===== src/rtl/edge_linking_stream.sv =====
// rtl/edge_linking_stream.sv - streaming 3x3 hysteresis edge linker with line buffers and end-of-frame flush
// Optional statistics ports are enabled by defining EDGE_LINKING_STATS_EN.
module edge_linking_stream #(
    parameter int IMG_W = 640,
    parameter int IMG_H = 480,
    parameter int OUT_W = 12,
    parameter int CONN8 = 1
) (
    input  logic             clk,
    input  logic             rst,
    input  logic             in_valid,
    output logic             in_ready,
    input  logic [2:0]       in_data,
    output logic             out_valid,
    output logic [OUT_W-1:0] out_data,
    output logic             out_last
`ifdef EDGE_LINKING_STATS_EN
    ,
    output logic [$clog2(IMG_W*IMG_H+1)-1:0] edge_count,
    output logic                             stats_valid
`endif
);

    localparam int CW = $clog2(IMG_W + 1);
    localparam int RW = $clog2(IMG_H);
    localparam int AW = $clog2(IMG_W);

    typedef enum logic [1:0] {FILL, RUN, FLUSH} state_t;

    state_t          state, state_nxt;
    logic [CW-1:0]   cnt, in_col, c_col;
    logic [RW-1:0]   in_row, c_row;
    logic [2:0]      lb_top [IMG_W];
    logic [2:0]      lb_mid [IMG_W];
    // Window columns packed {top, mid, bottom}; col_r is the column arriving this shift
    logic [8:0]      col_l, col_m, col_r;
    logic [2:0]      din;
    logic [AW-1:0]   lb_idx;
    logic            shift, produce, edge_px, last_centre;
    logic            up, dn, lf, rt, nb4, nbd;

    assign in_ready = (state != FLUSH);
    assign shift    = (state == FLUSH) | (in_valid & in_ready);
    assign produce  = shift & (state != FILL);
    assign din      = (state == FLUSH) ? 3'd0 : in_data;
    assign lb_idx   = in_col[AW-1:0];
    assign col_r    = {lb_top[lb_idx], lb_mid[lb_idx], din};

    // Neighbours beyond the image edge read as code 0
    assign up = (c_row != '0);
    assign dn = (c_row != RW'(IMG_H - 1));
    assign lf = (c_col != '0);
    assign rt = (c_col != CW'(IMG_W - 1));

    assign nb4 = (col_m[8] & up) | (col_m[2] & dn) | (col_l[5] & lf) | (col_r[5] & rt);
    assign nbd = (col_l[8] & up & lf) | (col_l[2] & dn & lf) |
                 (col_r[8] & up & rt) | (col_r[2] & dn & rt);
    assign edge_px     = col_m[5] | (col_m[4] & (nb4 | ((CONN8 != 0) & nbd)));
    assign last_centre = (c_row == RW'(IMG_H - 1)) & (c_col == CW'(IMG_W - 1));

    logic unused_bits;
    assign unused_bits = ^{col_l[7:6], col_l[4:3], col_l[1:0], col_m[7:6], col_m[3],
                           col_m[1:0], col_r[7:6], col_r[4:3], col_r[1:0]};

    always_comb begin
        state_nxt = state;
        case (state)
            FILL:    if (shift && cnt == CW'(IMG_W)) state_nxt = RUN;
            RUN:     if (shift && in_row == RW'(IMG_H - 1) && in_col == CW'(IMG_W - 1))
                         state_nxt = FLUSH;
            FLUSH:   if (cnt == CW'(IMG_W)) state_nxt = FILL;
            default: state_nxt = FILL;
        endcase
    end

    always_ff @(posedge clk) begin
        if (rst) begin
            state     <= FILL;
            cnt       <= '0;
            in_col    <= '0;
            in_row    <= '0;
            c_col     <= '0;
            c_row     <= '0;
            out_valid <= 1'b0;
            out_data  <= '0;
            out_last  <= 1'b0;
        end else begin
            state     <= state_nxt;
            out_valid <= produce;
            out_data  <= (produce && edge_px) ? {OUT_W{1'b1}} : '0;
            out_last  <= produce & last_centre;
            if (shift) begin
                if (state != RUN)
                    cnt <= (cnt == CW'(IMG_W)) ? '0 : cnt + CW'(1);
                if (state == FLUSH && cnt == CW'(IMG_W)) begin
                    in_col <= '0;
                    in_row <= '0;
                end else begin
                    in_col <= (in_col == CW'(IMG_W - 1)) ? '0 : in_col + CW'(1);
                    if (state != FLUSH && in_col == CW'(IMG_W - 1))
                        in_row <= (in_row == RW'(IMG_H - 1)) ? '0 : in_row + RW'(1);
                end
            end
            if (produce) begin
                c_col <= (c_col == CW'(IMG_W - 1)) ? '0 : c_col + CW'(1);
                if (c_col == CW'(IMG_W - 1))
                    c_row <= (c_row == RW'(IMG_H - 1)) ? '0 : c_row + RW'(1);
            end
        end
    end

    // Pixel storage is never cleared; border masking hides stale contents
    always_ff @(posedge clk) begin
        if (shift) begin
            lb_top[lb_idx] <= lb_mid[lb_idx];
            lb_mid[lb_idx] <= din;
            col_l          <= col_m;
            col_m          <= col_r;
        end
    end

`ifdef EDGE_LINKING_STATS_EN
    localparam int EW = $clog2(IMG_W*IMG_H + 1);
    logic [EW-1:0] edge_acc;

    always_ff @(posedge clk) begin
        if (rst) begin
            edge_acc    <= '0;
            edge_count  <= '0;
            stats_valid <= 1'b0;
        end else begin
            stats_valid <= out_valid & out_last;
            if (out_valid && out_last) begin
                edge_count <= edge_acc + EW'(out_data[0]);
                edge_acc   <= '0;
            end else if (out_valid && out_data[0]) begin
                edge_acc <= edge_acc + EW'(1);
            end
        end
    end
`endif

endmodule


===== config.mk =====
export PLATFORM = asap7
export DESIGN_NAME = edge_linking_stream
export DESIGN_NICKNAME = d
export VERILOG_FILES = /design/src/rtl/edge_linking_stream.sv
export SDC_FILE = /design/constraint.sdc
export NUM_CORES = 2
export LEC_CHECK = 0
export BUFFER_PORTS_ARGS = -buffer_cell BUFx2_ASAP7_75t_R
export CORE_ASPECT_RATIO = 1.2
export CORE_UTILIZATION = 40
export CORNER = BC
export CTS_BUF_LIST = BUFx16f_ASAP7_75t_R
export DETAILED_ROUTE_END_ITERATION = 10
export GPL_ROUTABILITY_DRIVEN = 1
export HOLD_SLACK_MARGIN = 8.0
export PLACE_DENSITY = 0.61
export RECOVER_POWER = 100
export SYNTH_ARGS = -nofsm -noshare
export SYNTH_HDL_FRONTEND = slang
export SYNTH_SLANG_ARGS = --single-unit

===== constraint.sdc =====
# times in ps, capacitances in fF
create_clock -name clk -period 320 [get_ports clk]
set_clock_uncertainty 5 [all_clocks]
set_input_delay 32 -clock clk [delete_from_list [all_inputs] [get_ports clk]]
set_output_delay 32 -clock clk [all_outputs]
set_load 0.5 [all_outputs]

After elaboration in Yosys (flattened, before gate mapping). Memories as Yosys holds them, arrays and structs flattened. A register that Yosys moved wholly into a read port is not among the register bits. Cells that the tools add are included.

Register bits: 82. Memory bits (writable): 3840. Input bits: 6. Output and inout bits: 15. Word-level logic and storage cells: 93. Memories kept: 2.

Memories: lb_mid (words 640, width 3, rd ports 1, clocked after Yosys merged registers in 1, write ports 1, RTL line 34) `logic [2:0] lb_mid [IMG_W];`; lb_top (words 640, width 3, rd ports 1, clocked after Yosys merged registers in 1, write ports 1, RTL line 33) `logic [2:0] lb_top [IMG_W];`.

Add/sub/neg operators: 5. Equality and inequality tests: 14. Multiplexer cells: 20. Bitwise operators: 26. Reductions and logical operators: 15.

Operator list (number): $mux W10 (8); $mux W9 (4); $add A10 B1 Y10 const B (3); $eq A10 B10 Y1 const B (3); $add A9 B1 Y9 const B (2); $eq A9 B9 Y1 const B (2); $and A1 B1 Y1 (17); $mux W12 (1); $ne A10 B10 Y1 const B (1); $reduce_bool A10 Y1 (1); $ne A9 B9 Y1 const B (1); $or A1 B1 Y1 (9); $reduce_bool A9 Y1 (1); $logic_and A1 B1 Y1 (6); $mux W2 (3); $ne A2 B2 Y1 const B (3); $pmux W2 S3 (1); $reduce_and A2 Y1 (3); $ne A2 B1 Y1 const B (2); $reduce_bool A2 Y1 (2); $mux W3 (1); $reduce_and A3 Y1 (1); $eq A2 B1 Y1 const B (1); $eq A2 B2 Y1 const B (1); 2 further kinds (3).

Longest topological paths before layout.
Depth in word-level cells: 11. Mapped depth: 18. Gate-level depth less buffers: 12.

Worst setup path before layout. OpenSTA, ideal clock, no wires.

Path kind: register to register. Start: register (tool-made name). End: register out_data[10]. Setup time: 10.1 ps. Arrival time: 343.1 ps. Required time: 304.9 ps. Setup slack: -38.2 ps. Cell stages (with the launch flop): 16. Buffers on the path: 7. Clock period less this slack: 358.2 ps. Cells stage by stage: DFFHQNx1 -> BUFx2 -> BUFx2 -> BUFx2 -> BUFx2 -> BUFx2 -> BUFx2 -> BUFx2 -> AOI21x1 -> AO21x1 -> OA211x2 -> OA33x2 -> NAND2x1 -> AOI211x1 -> AO21x1 -> OA211x2.

RTL lines: end signal, assigned (RTL line 90) `out_data <= (produce && edge_px) ? {OUT_W{1'b1}} : '0;`; end, declared (RTL line 15) `output logic [OUT_W-1:0] out_data,`.

==> metrics.cfg <==
[outcome]
outcome = finished with violations
violations = setup timing

[clock_network]
htree_levels = 3
cts_root_buf = BUFx16f
clkSinkCount = 1990
insertion_delay_ps = 90
cts_buffers = 99
cts_tree = built
clock_path_buffers = 3
cts.reportedPaths.clkPinSlew_ps = 17

[flow_run]
drv_cap = 0

[worst_setup_path]
critPathSlowestCell = DFFHQNx3
cp_max_fo = 30
crit_type = register to register
critPathLaunchType = register
reg2reg_to = lb_top[123][2]$_DFFE_PP_
crit_required_ps = 388
cpPeakStageDelay_ps = 54
arrival_ps = 525
end_kind = register
rrSetupSlack_ps = -137
cp_cell_sequence = BUFx6f, BUFx12f, BUFx6f, NOR2x1, AO21x1, AO221x1, OA221x2, AO211x2, OA211x2, OA33x2, AND3x1, AO21x2, BUFx12f, BUFx4f, BUFx12f, OR3x1, OA21x2
rr_worst_depth = 17
crit_top_cell = BUFx12f

[layout]
fin_nets = 11940
area_growth_pct = 9.218
fill_cells = 17147
final_core_util_pct = 43.81
final_cells = 12742
diodes = 0
drive_above_1_share_pct = 34.85

[floorplanning]
fp.dieH_um = 67.19
coreArea_um2 = 3531
initial_utilization_pct = 40.11
rows = 241
die_w_um = 56.32
die_area_um2 = 3784
ios = 21

[drt]
wire_per_inst_um = 3.171
via_per_inst = 8.403
finalWirelength_um = 40410
drc = 0
first_iter_violations = 2544
ant_nets = 0
vias = 107072
dr.pass1.iters = 5

[sta]
tightest_slew_ps = 168.2
rsz0062_at_grt = true
fin_crit_sh_pct = 142.8
final-max-slew-violation-count = 0
finalHoldViolCount = 0
relSlewSlack_pct = 47.44
post-route-min-period_ps = 457.0
setup_viol = 1232
clock.fmax_ghz = 2.188
whs_ps = 31.43
layout_setup_ws_ps = -137.0

[global_route]
grt_max_degree = 49
grt_pass1_wl_um = 57180
grt.overflow.total = 0
grt_pass1_vias = 92192
track_usage_pct = 12.23

[logic_synthesis]
yosysUniqueCellTypes = 38
synthArstFlopShare_pct = 0
synth_area_leader_cell = DFFHQNx1
netlist_area_um2 = 1417
ys_top_cells_by_area = DFFHQNx1 (41%), NAND2x1 (13%), OA21x2 (11%)
seq_area_frac_synth_pct = 40.96
synth_nets = 11414
syn_area_per_cell_um2 = 0.1242
yosysWarnings = 1
dominantRegCellSynth = DFFHQNx1
synth_top_area_share_pct = 40.96
syn-instance-count = 11408
ys_ff_latch = 1990

[hold_path]
holdPathEnd = col_l[8]$_DFFE_PP_
whs_path_depth = 1
holdCritStartpoint = col_l[8]$_DFFE_PP_
hold_class = register to register

[placement]
place.gp.congestion = 0.5954
portBuffers = 19
dpl.cell_count = 12450
hpwlAfterDp_um = 27130

[power]
p_leak_nw = 1152
ir_drop_mv = 6.219
p_per_area_nw_per_um2 = 12060

[where the power goes]
part	leakage [nW]	internal, mW	switching [mW]	total [mW]
registers	308	9.39	0.0252	9.42
clock network	39.6	3.28	3.53	6.80
logic	804	1.18	1.26	2.44
[cell usage after synthesis (all sizes together) (6+ instances only)]
cell       n
AND2     172
AND3     393
AND4      20
AO21    1108
AO211      6
AO221     30
AO32      15
AO33      10
AOI21     19
AOI211    20
BUF      921
DFFHQN  1990
INV      901
NAND2   2039
NOR2     677
OA21    1508
OA211    815
OA221     14
OA33      27
OAI21     30
OAI22      7
OR2       76
OR3      530
OR4       54
XOR2      11
[sequential cells by signal, summed over array words and instances, names as in the netlist, named ones only]
name and cells:
col_m 4, c_col 10, out_valid 1, out_last 1, c_row 9, out_data 1
in_col 10, state 2, lb_mid 1280, in_row 9, cnt 10, col_l 3
lb_top 640
[cell usage in the layout (no fill, tap or decap), types with 30 or more instances in the layout]
master,n
NAND2x1,2039
OR2x2,76
OR4x1,53
AO221x1,30
INVx2,31
DFFHQNx1,1985
AND3x1,393
OR3x1,524
OA21x2,1508
BUFx2,142
OA211x2,815
AND2x2,171
INVx1,905
OAI21x1,30
BUFx6f,226
BUFx3,888
AO21x1,1106
BUFx16f,111
BUFx12f,62
NOR2x1,676
[through the flow]
step / total power [mW] / setup WS (ps) / cell area (um^2) / setup TNS, ps
2_1_floorplan: 11.35 / -31.68 / 1420 / -19253
3_3_place_gp: 11.78 / -124.8 / 1489 / -68394
3_5_place_dp: 11.78 / -129.9 / 1489 / -69361
4_1_cts: 18.50 / -124.0 / 1544 / -70388
5_1_grt: 18.96 / -139.0 / 1547 / -90894
6_report: 18.66 / -137.0 / 1547 / -85126
[layer usage]
metal / routed length [um] / up-vias / GRT usage (%)
M1: - / 39312 / -
M2: 14600 / 60675 / 28.40
M5: 835 / 4 / 1.809
M4: 4228 / 504 / 2.156
M6: 0 / 4 / 0
M7: 9 / - / 0
M3: 20730 / 6573 / 26.69
[logic make-up (layout without fill, tap and decap cells)]
group | count (synthesis) | count (layout) | share of synthesized area, %
AO/OA/AOI/OAI | 3613 | 3613 | 26.33
buffers and inverters | 1822 | 2431 | 7.928
XOR/XNOR | 14 | 14 | 0.1585
AND/OR/NAND/NOR | 3968 | 3968 | 24.61
adder cells (fa/ha/maj) | 1 | 1 | 0.009263
flip-flops | 1990 | 1990 | 40.96
[final cells by class]
type	instances	area [um^2]	share of cell area [%]
Clock buffer	111	35.60	2.301
Clock inverter	73	5.570	0.3600
Inverter	901	39.61	2.560
Multi-Input combinational cell	7596	724.2	46.81
Sequential cell	1990	580.4	37.52
Tap cell	725	21.14	1.366
Timing Repair Buffer	1346	140.6	9.086
[how the worst max path moves through the flow]
| stage | cells after the start | from | end | slack (ps) |
|---|---|---|---|---|
| 6_report | 17 | register | lb_top[123][2]$_DFFE_PP_ | -137 |
| 3_5_place_dp | 16 | register | lb_top[418][2]$_DFFE_PP_ | -130 |
| 4_1_cts | 18 | register | lb_top[159][2]$_DFFE_PP_ | -124 |
| 2_1_floorplan | 16 | register | lb_top[112][2]$_DFFE_PP_ | -32 |
| 3_3_place_gp | 16 | register | lb_top[418][2]$_DFFE_PP_ | -125 |
| 5_1_grt | 19 | register | lb_top[143][2]$_DFFE_PP_ | -139 |
[what timing repair did]
action	CTS	global route
endpoints found under the hold margin	200	0
setup endpoints to repair	672	818
pin swaps	11	23
hold buffers	26	0
setup buffers	36	22
gates cloned	17	11
gates resized for setup	122	99
[critical path, delay by kind of cell (launching register included)]
kind / cells / cell delay (ps)
AOI/OAI and AO/OA: 8 / 186
buffers and inverters: 6 / 109
DFF: 1 / 54
and+or+nand+nor: 3 / 51
Power figures use the tool's default switching activity.
